### src/rtl/counter_seq_ctrl.sv
// Command-driven up-counter sequencer: terminal value, prescaler, start/stop/pause, one-shot or auto-reload.
// Latency: all outputs registered; a command takes effect at its accepting edge, a tick at the edge it occurs.
// Backpressure: cmd_ready drops for one cycle after every accepted command; the requester holds cmd_valid meanwhile.
module counter_seq_ctrl #(
    parameter int WIDTH = 3,
    parameter int PSC_W = 4
) (
    input  logic             clk,
    input  logic             rst,
    input  logic             cmd_valid,
    output logic             cmd_ready,
    input  logic [1:0]       cmd_op,
    input  logic [WIDTH-1:0] cmd_data,
    input  logic [PSC_W-1:0] prescale,
    input  logic             auto_reload,
    output logic [WIDTH-1:0] count,
    output logic             tc,
    output logic             running,
    output logic             done
);

    typedef enum logic [1:0] {
        IDLE  = 2'b00,
        RUN   = 2'b01,
        PAUSE = 2'b10,
        DONE  = 2'b11
    } state_t;

    localparam logic [1:0] OP_LOAD  = 2'b00;
    localparam logic [1:0] OP_START = 2'b01;
    localparam logic [1:0] OP_STOP  = 2'b10;
    localparam logic [1:0] OP_CLEAR = 2'b11;

    state_t           state, state_nxt;
    logic [WIDTH-1:0] limit, limit_nxt;
    logic [WIDTH-1:0] count_nxt;
    logic [PSC_W-1:0] pc, pc_nxt;
    logic             tc_nxt;
    logic             ready_nxt;
    logic             accept;
    logic             tick;

    assign accept = cmd_valid && cmd_ready;
    assign tick   = (state == RUN) && (pc == prescale);

    // Register all state and decode running/done from the next state so they are flop outputs too.
    always_ff @(posedge clk or negedge rst) begin
        if (!rst) begin
            state     <= IDLE;
            count     <= '0;
            limit     <= '1;
            pc        <= '0;
            tc        <= 1'b0;
            cmd_ready <= 1'b1;
            running   <= 1'b0;
            done      <= 1'b0;
        end else begin
            state     <= state_nxt;
            count     <= count_nxt;
            limit     <= limit_nxt;
            pc        <= pc_nxt;
            tc        <= tc_nxt;
            cmd_ready <= ready_nxt;
            running   <= (state_nxt == RUN);
            done      <= (state_nxt == DONE);
        end
    end

    // Next-state logic: an accepted command takes priority and swallows any tick on the same edge.
    always_comb begin
        state_nxt = state;
        count_nxt = count;
        limit_nxt = limit;
        pc_nxt    = pc;
        tc_nxt    = 1'b0;
        ready_nxt = 1'b1;
        if (accept) begin
            ready_nxt = 1'b0;
            case (cmd_op)
                OP_LOAD: begin
                    limit_nxt = cmd_data;
                    count_nxt = '0;
                    pc_nxt    = '0;
                    state_nxt = IDLE;
                end
                OP_START: begin
                    if (state == DONE) begin
                        count_nxt = '0;
                        pc_nxt    = '0;
                        state_nxt = RUN;
                    end else if (state == IDLE || state == PAUSE) begin
                        state_nxt = RUN;
                    end
                end
                OP_STOP: begin
                    if (state == RUN) begin
                        state_nxt = PAUSE;
                    end
                end
                OP_CLEAR: begin
                    count_nxt = '0;
                    pc_nxt    = '0;
                    state_nxt = IDLE;
                end
                default: ;
            endcase
        end else if (state == RUN) begin
            if (tick) begin
                pc_nxt = '0;
                if (count != limit) begin
                    count_nxt = count + 1'b1;
                end else begin
                    tc_nxt = 1'b1;
                    if (auto_reload) begin
                        count_nxt = '0;
                    end else begin
                        state_nxt = DONE;
                    end
                end
            end else begin
                pc_nxt = pc + 1'b1;
            end
        end
    end

endmodule

### config.mk
export PLATFORM = asap7
export DESIGN_NAME = counter_seq_ctrl
export DESIGN_NICKNAME = d
export VERILOG_FILES = /design/src/rtl/counter_seq_ctrl.sv
export SDC_FILE = /design/constraint.sdc
export NUM_CORES = 1
export LEC_CHECK = 0
export ABC_AREA = 0
export BUFFER_PORTS_ARGS = -buffer_cell BUFx3_ASAP7_75t_R
export CAP_MARGIN = 15
export CORE_MARGIN = 1
export CORE_UTILIZATION = 45
export CORNER = BC
export CTS_CLUSTER_DIAMETER = 25
export DETAILED_ROUTE_END_ITERATION = 6
export PLACE_DENSITY = 0.82
export SLEW_MARGIN = 20
export SYNTH_ARGS = -nofsm -noshare
export SYNTH_HDL_FRONTEND = slang
export SYNTH_SLANG_ARGS = --single-unit
### constraint.sdc
# times in ps, capacitances in fF
create_clock -name clk -period 165 [get_ports clk]
set_input_delay 8.25 -clock clk [delete_from_list [all_inputs] [get_ports clk]]
set_output_delay 8.25 -clock clk [all_outputs]
set_load 2 [all_outputs]
==> impl_metrics.py, run 1 <==
metrics = {
    "timing": {
        "skew_ps": 2.34,
        "fin_crit_sh": 1.08,
        "rsz0062_at_grt": "true",
        "min_period_ps": 178,
        "holdWs_ps": 1.78,
        "slew_headroom": 0.822,
        "timing.fmax_mhz": 5610,
        "tightest_slew_ps": 57.0,
        "worst_slack_ps": -13.2,
        "drv_slew": 0,
        "hold_viol": 0,
        "setup_viol": 12,
        "tns_ps": -96.2,
    },
    "die": {
        "num_rows": 20,
        "initial_utilization": 0.468,
        "die_h_um": 7.53,
        "die_x_um": 7.53,
        "ioPinCount": 20,
        "core-area_um2": 29.5,
        "die-area_um2": 56.7,
    },
    "placed_design": {
        "gp_congestion": 0.462,
        "port_buffers": 19,
        "place_hpwl_um": 205,
        "placed_cells": 180,
        "place_ws_ps": -10.2,
        "place_area_um2": 18.7,
    },
    "layout": {
        "nets": 177,
        "stdcell_area_um2": 20.8,
        "final_common_cell": "BUFx3",
        "num_antenna_cells": 0,
        "final_cell_mix": "BUFx3 (42), DFFASRHQNx1 (16), TIEHIx1 (16)",
        "syn_to_final_growth_pct": 50.8,
        "final_cells": 202,
        "drive_gt1_frac": 0.525,
        "fill_cells": 155,
        "fin_util": 0.705,
    },
    "clocking": {
        "cts_tree": "done",
        "clock_path_buffers": 2,
        "htreeDepth": 1,
        "cts_made_buffers": 3,
        "cts-root-buf": "BUFx2",
        "clock-sinks": 16,
        "clk_latency_ps": 32,
        "path_clk_slew_ps": 20,
    },
    "power_and_ir_drop": {
        "swShare": 0.348,
        "p_total_mw": 0.568,
        "pwr-share-clk": 0.124,
        "p_leak_nw": 12.0,
        "power_density_mw_per_mm2": 27400,
        "p_int_mw": 0.370,
        "p_seq_frac": 0.335,
        "combPwrFrac": 0.541,
        "peakVddDrop_v": 0.0122,
        "power.switching_mw": 0.198,
    },
    "job": {
        "drv_cap": 0,
    },
    "synthesis": {
        "seq_area_frac_synth": 0.440,
        "synth_cells": 90,
        "ys_async_sr_fraction": 1.00,
        "ys_types": 29,
        "synth.area.top_cells": "DFFASRHQNx1 (44%), XNOR2x2 (7.0%), OAI21x1 (5.9%)",
        "syn-cell-area_um2": 13.8,
        "synth_ff_type": "DFFASRHQNx1",
        "ys_ff_latch": 16,
        "synth_top_cell_by_area": "DFFASRHQNx1",
        "synth_top_area_share": 0.440,
        "syn_area_per_cell_um2": 0.153,
        "synth_warnings": 1,
    },
    "routing": {
        "firstDrtPassIters": 2,
        "viasPerCell": 5.71,
        "drc": 0,
        "drt_iter0_markers": 22,
        "wl_um": 297,
        "ant_nets": 0,
        "wl_per_cell_um": 1.47,
        "dr_total_vias": 1153,
    },
    "setup_path": {
        "r2r_slack_ps": -13,
        "required_ps": 184,
        "path_depth": 5,
        "path_cells": "XNOR2x2 > AOI211x1 > NAND2x1 > OR5x1 > OAI21x1",
        "startpoint_type": "flip-flop",
        "critical_path_buf_inv_count": 0,
        "path_max_fanout": 5,
        "critPathCaptureType": "flip-flop",
        "worst_ep_arrival_time_ps": 197,
        "worstSetupPathType": "reg -> reg",
        "ff2ff_path_depth": 5,
        "crit_slowest_cell": "DFFASRHQNx1",
        "r2r-end": "count[0]",
        "crit_path_max_incr_delay_ps": 51,
        "cp_top_family": "simple AND/OR/NAND/NOR gates",
        "r2r_start": "pc[2]",
    },
    "global_route": {
        "grt-ovfl-total": 0,
        "grt_max_degree": 17,
        "track_usage": 0.0658,
        "grt_pass1_vias": 1091,
        "grt_pass1_wl_um": 477,
    },
    "hold_path": {
        "hold_class": "in -> async",
    },
    "run_status": {
        "status": "finished with violations",
        "violations": "negative setup slack",
    },
}
## worst register-to-register path, delay by kind of cell, from the launching register on
| family | cells | stage delay (ps) |
|---|---|---|
| DFF | 1 | 51 |
| xor gates and xnor gates | 1 | 30 |
| and+or+nand+nor | 2 | 58 |
| AOI/OAI and AO/OA | 2 | 26 |
## timing repair
item	4_1_cts	5_1_grt
hold buffers	10	0
setup buffers	5	4
pin swaps	6	4
endpoints found under the setup margin	11	13
endpoints found under the hold margin	21	0
gates resized for setup	3	3
## routing by layer
metal	routed length, µm	vias to the layer above	GRT usage
M7	0	-	0
M6	0	0	0
M5	18	0	0.0433
M4	21	16	0.00863
M3	147	75	0.136
M2	109	623	0.135
M1	-	439	-
## layout make-up
| class | count | area [µm²] | area share |
|---|---|---|---|
| well taps | 40 | 1.17 | 0.0561 |
| flip-flops and latches | 16 | 6.07 | 0.292 |
| repair buffers | 56 | 4.99 | 0.240 |
| tie cells | 16 | 0.700 | 0.0337 |
| multi-input cells | 60 | 7.12 | 0.342 |
| inverters | 11 | 0.525 | 0.0253 |
| clock buffers | 3 | 0.219 | 0.0105 |
## cell families after synthesis
kind of cell	Yosys count	synth area share
AO/OA/AOI/OAI	21	0.188
XOR/XNOR	9	0.106
buffers and inverters	13	0.0519
flip-flops	16	0.440
other	1	0.00317
AND/OR/NAND/NOR	30	0.211
## cells in the mapped netlist, drive strengths merged (2+ instances only)
library cell and n:
OA211 3, NOR2 2, XOR2 3, OR4 2, NAND2 6, AND4 2
AO21 2, OA21 3, OR2 3, BUF 2, OAI21 7, AO32 2
AND2 3, XNOR2 6, OR3 5, OR5 3, INV 11, DFFASRHQN 16
AND3 3
## state kept, by name (all words and copies together), names as in the netlist
register and count:
running 1, count 3, state 2, cmd_ready 1, tc 1, limit 3, done 1, pc 4
## worst max path at each step
stage                         start  endpoint  slack [ps]
after floorplan            state[1]  count[0]         -21
after global placement    cmd_ready  count[0]          -8
after detailed placement  cmd_ready     pc[2]         -10
after CTS                 cmd_ready  count[1]         -11
after global routing      cmd_ready  count[1]         -17
final                         pc[2]  count[0]         -13
## power groups by stage
| stage | clock network, mW | logic (mW) | registers, mW |
|---|---|---|---|
| after floorplan | 0 | 0.177 | 0.210 |
| after CTS | 0.0693 | 0.288 | 0.191 |
| after global placement | 0 | 0.267 | 0.194 |
| final | 0.0703 | 0.307 | 0.190 |
| after detailed placement | 0 | 0.272 | 0.195 |
| after global routing | 0.0749 | 0.318 | 0.192 |
Power figures use the tool's default switching activity.
==> run 2: changes to the inputs <==
- ABC_AREA: 0 -> 1
- PLACE_DENSITY: 0.82 -> 0.69
==> impl_metrics.py, run 2 <==
metrics = {
    "run_status": {
        "status": "finished with violations",
        "violations": "negative setup slack",
    },
    "setup_path": {
        "worstSetupPathType": "reg -> reg",
        "r2r_start": "cmd_ready",
        "required_ps": 187,
        "crit_path_start": "cmd_ready",
        "worst_ep_arrival_time_ps": 200,
        "critPathCaptureType": "flip-flop",
        "startpoint_type": "flip-flop",
        "path_max_fanout": 7,
    },
    "clocking": {
        "clk_latency_ps": 32,
        "cts-root-buf": "BUFx2",
        "cts_tree": "done",
        "clock-sinks": 16,
        "htreeDepth": 1,
        "clock_path_buffers": 2,
        "cts_made_buffers": 3,
        "path_clk_slew_ps": 21,
    },
    "routing": {
        "firstDrtPassIters": 4,
        "dr_total_vias": 1137,
        "wl_m2_um": 105,
        "ant_nets": 0,
        "wl_m4_um": 16,
        "drc": 0,
        "wl_um": 277,
        "wl_per_cell_um": 1.20,
        "m3WireLength_um": 142,
        "viasPerCell": 4.92,
        "drt_iter0_markers": 3,
    },
    "power_and_ir_drop": {
        "peakVddDrop_v": 0.00744,
        "p_leak_nw": 12.9,
        "power_density_mw_per_mm2": 32100,
        "p_total_mw": 0.745,
    },
    "synthesis": {
        "synth-compound-area-share": 0.107,
        "synth-simple-area-share": 0.358,
        "synth_ff_type": "DFFASRHQNx1",
        "ys_ff_latch": 16,
        "synth_comb_area_leader": "simple AND/OR/NAND/NOR gates",
        "synth_cells": 122,
        "synth.most_common_cell": "NOR2x1",
        "ys_async_sr_fraction": 1.00,
        "synth_common_cells": "NOR2x1 (21), INVx1 (17), DFFASRHQNx1 (16)",
        "synth_top_area_share": 0.359,
        "syn-cell-area_um2": 16.9,
        "syn_area_per_cell_um2": 0.139,
        "synth_warnings": 1,
        "synth_top_cell_by_area": "DFFASRHQNx1",
        "ys_types": 24,
        "yosys.area_share.adder": 0,
        "synth.area.top_cells": "DFFASRHQNx1 (36%), NOR2x1 (11%), XOR2x2 (6.6%)",
        "seq_area_frac_synth": 0.359,
        "synth_xor_area_frac": 0.106,
    },
    "die": {
        "die_x_um": 8.13,
        "die-area_um2": 66.0,
        "die_h_um": 8.13,
        "ioPinCount": 20,
        "core-area_um2": 35.9,
        "initial_utilization": 0.470,
        "num_rows": 22,
    },
    "timing": {
        "setup_viol": 10,
        "worst_slack_ps": -13.7,
        "min_period_ps": 179,
        "drv_slew": 0,
        "hold_viol": 0,
        "slew_headroom": 0.818,
        "fin_crit_sh": 1.08,
        "timing.fmax_mhz": 5590,
        "rsz0062_at_grt": "true",
        "skew_ps": 2.86,
        "holdWs_ps": 1.94,
        "tightest_slew_ps": 58.2,
    },
    "layout": {
        "final_common_cell": "BUFx3",
        "num_antenna_cells": 0,
        "drive_gt1_frac": 0.433,
        "final_cell_mix": "BUFx3 (37), NOR2x1 (21), INVx1 (17)",
        "largest_reg_flops": 4,
        "nets": 202,
        "fin_util": 0.647,
        "top_regs": "pc: 4 flops, count: 3 flops, limit: 3 flops",
        "stdcell_area_um2": 23.2,
        "syn_to_final_growth_pct": 37.4,
        "largest_register": "pc",
    },
    "global_route": {
        "grt_pass1_vias": 1179,
        "track_usage": 0.0590,
        "grt_max_degree": 17,
        "grt_pass1_wl_um": 490,
        "grt-ovfl-total": 0,
    },
    "placed_design": {
        "place_area_um2": 22.0,
        "place_ws_ps": -16.2,
        "place_hpwl_um": 232,
        "port_buffers": 19,
        "gp_congestion": 0.473,
    },
    "job": {
        "drv_cap": 0,
    },
    "hold_path": {
        "hold_class": "in -> async",
    },
}
run 2: cell types whose count changed in the layout (fill, tap and decap cells not counted), sizes merged, moves of 4 or more:
cell,change
INV,+10
OR3,-4
XOR2,+5
NAND2,+9
NAND3,+5
NOR2,+24
BUF,-8
run 2: area by class of cell:
type	instances	area, µm²
fillers	208	12.7
tie cells	16	0.700
inverters	21	1.05
well taps	44	1.28
flip-flops and latches	16	6.07
clock buffers	3	0.219
repair buffers	48	4.18
multi-input cells	83	9.72
run 2: kinds of logic (layout without fill, tap and decap cells):
| logic type | Yosys count | count (layout) |
|---|---|---|
| DFF | 16 | 16 |
| and+or+nand+nor | 56 | 56 |
| other | 1 | 16 |
| AOI/OAI and AO/OA | 16 | 16 |
| xor gates and xnor gates | 11 | 11 |
| buffers and inverters | 22 | 72 |
run 2: critical path, stage by stage (launching register included):
cell	delay [ps]
DFFASRHQNx1	54
NOR2x1	20
NOR2x1	15
NOR2x2	10
NAND2x2	22
INVx5	10
NAND2x2	12
OAI21x1	11
NAND2x2	10
run 2: what timing repair did:
item                                    in CTS  in global routing
gates cloned                                 0                  0
gates resized for setup                      3                  0
endpoints found under the hold margin       20                  0
endpoints found under the setup margin       9                 12
setup buffers                                3                  0
hold buffers                                 9                  0
pin swaps                                    2                  3
run 2: per-layer routing:
layer / GRT usage / share of wire
M4: 0.0175 / 0.058
M6: 0 / 0
M2: 0.118 / 0.38
M7: 0 / 0
M3: 0.123 / 0.51
M5: 0.0288 / 0.040
run 2: worst paths after layout:
| check | slack, ps | endpoint | cells after the start |
|---|---|---|---|
| max in group asynchronous | 132 | limit[2] | 3 |
| min | 2 | count[0] | 3 |
| min reg2reg | 56 | limit[2] | 2 |
| max reg2reg | -14 | count[0] | 8 |
| max | -14 | count[0] | 8 |
| min in group clk | 9 | limit[1] | 4 |
run 2: report_power, final:
group          switching, mW  total (mW)  internal [mW]  leakage (nW)
clock                 0.0448      0.0697         0.0248         0.130
combinational          0.238       0.473          0.235          11.0
sequential            0.0331       0.202          0.169          1.76
run 2: per-stage QoR:
step / instances / setup TNS (ps)
3_3_place_gp: 216 / -67.9
5_1_grt: 231 / -159
4_1_cts: 231 / -103
2_1_floorplan: 137 / -84.5
6_report: 231 / -102
3_5_place_dp: 216 / -87.1
==> run 3: changes to the inputs <==
- CAP_MARGIN: 15 -> 20
- PLACE_DENSITY: 0.69 -> 0.67
- clock period: 165 -> 200 ps (I/O delays scaled with it)
==> impl_metrics.py, run 3 (same netlist as run 2, synthesis figures left out) <==
metrics = {
    "clocking": {
        "clock_path_buffers": 2,
        "htreeDepth": 1,
        "cts-resized-gates": 0,
        "cts_made_buffers": 3,
        "clk_latency_ps": 32,
        "clock-sinks": 16,
        "post-cts-setup-buffers": 0,
        "cts-root-buf": "BUFx2",
        "cts_tree": "done",
        "path_clk_slew_ps": 21,
    },
    "timing": {
        "fin_crit_sh": 0.937,
        "tightest_slew_ps": 55.7,
        "min_period_ps": 187,
        "worst_slack_ps": 12.5,
        "drv_slew": 0,
        "rsz0062_at_grt": "false",
        "slew_headroom": 0.826,
        "tns_ps": 0,
        "hold_viol": 0,
        "timing.fmax_mhz": 5330,
        "setup_viol": 0,
        "skew_ps": 2.54,
    },
    "setup_path": {
        "cpMostUsedCell": "NAND2x2",
        "worst_ep_arrival_time_ps": 209,
        "crit_slowest_cell": "DFFASRHQNx1",
        "crit_path_max_incr_delay_ps": 54,
        "startpoint_type": "flip-flop",
        "critPathCaptureType": "flip-flop",
        "required_ps": 221,
        "worstSetupPathType": "reg -> reg",
        "path_cells": "NOR2x1 > NOR2x1 > NOR2x2 > NAND2x2 > INVx5 > NAND2x2 > OAI21x1 > NAND2x2",
        "path_max_fanout": 7,
    },
    "layout": {
        "fin_util": 0.608,
        "largest_register": "pc",
        "drive_gt1_frac": 0.378,
        "nets": 186,
        "num_antenna_cells": 0,
        "stdcell_area_um2": 21.8,
        "final_cell_mix": "BUFx3 (24), NOR2x1 (21), INVx1 (17)",
        "final_common_cell": "BUFx3",
        "fill_cells": 215,
        "largest_reg_flops": 4,
        "syn_to_final_growth_pct": 29.2,
        "top_regs": "pc: 4 flops, count: 3 flops, limit: 3 flops",
    },
    "routing": {
        "wl_per_cell_um": 1.21,
        "firstDrtPassIters": 3,
        "viasPerCell": 5.06,
        "wl_m2_um": 102,
        "wl_um": 262,
        "dr_total_vias": 1093,
        "drc": 0,
        "drt_iter0_markers": 1,
        "ant_nets": 0,
        "wl_m4_um": 15,
        "m3WireLength_um": 133,
    },
    "power_and_ir_drop": {
        "power.switching_mw": 0.254,
        "p_total_mw": 0.609,
        "combPwrFrac": 0.582,
        "swShare": 0.417,
        "peakVddDrop_v": 0.00696,
        "power_density_mw_per_mm2": 27900,
        "p_int_mw": 0.355,
        "pwr-share-clk": 0.132,
        "p_leak_nw": 11.5,
        "p_seq_frac": 0.286,
    },
    "global_route": {
        "track_usage": 0.0559,
        "grt-ovfl-total": 0,
        "grt_max_degree": 17,
        "gr-usage-m4": 0.0156,
        "grt_pass1_wl_um": 472,
        "grt_pass1_vias": 1162,
        "m2_usage": 0.117,
        "grtUsagem3": 0.117,
        "top_usage_layer": "M2",
    },
    "job": {
        "drv_cap": 0,
    },
    "die": {
        "die-area_um2": 66.0,
        "ioPinCount": 20,
        "die_h_um": 8.13,
        "core-area_um2": 35.9,
        "initial_utilization": 0.470,
        "die_x_um": 8.13,
        "num_rows": 22,
    },
    "placed_design": {
        "place_area_um2": 20.8,
        "gp_congestion": 0.467,
        "place_hpwl_um": 227,
        "place_ws_ps": 13.6,
        "port_buffers": 19,
    },
    "hold_path": {
        "hold_class": "in -> reg",
    },
    "run_status": {
        "status": "complete, no violations",
    },
}
-- run 3: critical path, delay by kind of cell, from the launching register on --
kind	cells	cell delay, ps
simple gates	6	99
buf+inv	1	11
flops	1	54
compound gates	1	11
-- run 3: through the flow --
stage	std cells	hold WS, ps
finish	216	1.06
global route	216	0.409
CTS	216	0.646
detailed placement	204	13.8
global placement	204	13.9
floorplan	137	-15.8
-- run 3: final timing paths --
path / startpoint / to / slack (ps) / cells after the start
max: cmd_ready / count[0] / 13 / 8
min: cmd_valid / cmd_ready / 1 / 3
max reg2reg: cmd_ready / count[0] / 13 / 8
min reg2reg: pc[3] / pc[3] / 51 / 2
max in group asynchronous: rst / limit[2] / 165 / 3
min in group asynchronous: rst / pc[2] / 4 / 3
-- run 3: layout make-up --
class	count	area (µm²)	share of cell area
Clock buffer	4	0.394	0.0180
Tap cell	44	1.28	0.0588
Multi-Input combinational cell	83	9.65	0.442
Sequential cell	16	6.07	0.278
Timing Repair Buffer	32	2.68	0.123
Tie cell	16	0.700	0.0321
Inverter	21	1.05	0.0481
-- run 3: routing by layer --
metal / share of wire / vias up
M7: 0 / -
M6: 0 / 0
M5: 0.038 / 0
M4: 0.057 / 14
M3: 0.51 / 35
M2: 0.39 / 594
M1: - / 450
-- run 3: power by group through the flow --
stage	Sequential, mW	Combinational, mW	Clock, mW
floorplan	0.176	0.291	0
global placement	0.177	0.348	0
detailed placement	0.178	0.352	0
CTS	0.175	0.357	0.0825
global route	0.177	0.371	0.0846
finish	0.174	0.354	0.0805
-- run 3: timing repair --
action,4_1_cts,5_1_grt
hold endpoints to repair,19,0
endpoints found under the setup margin,0,0
hold buffers,8,0
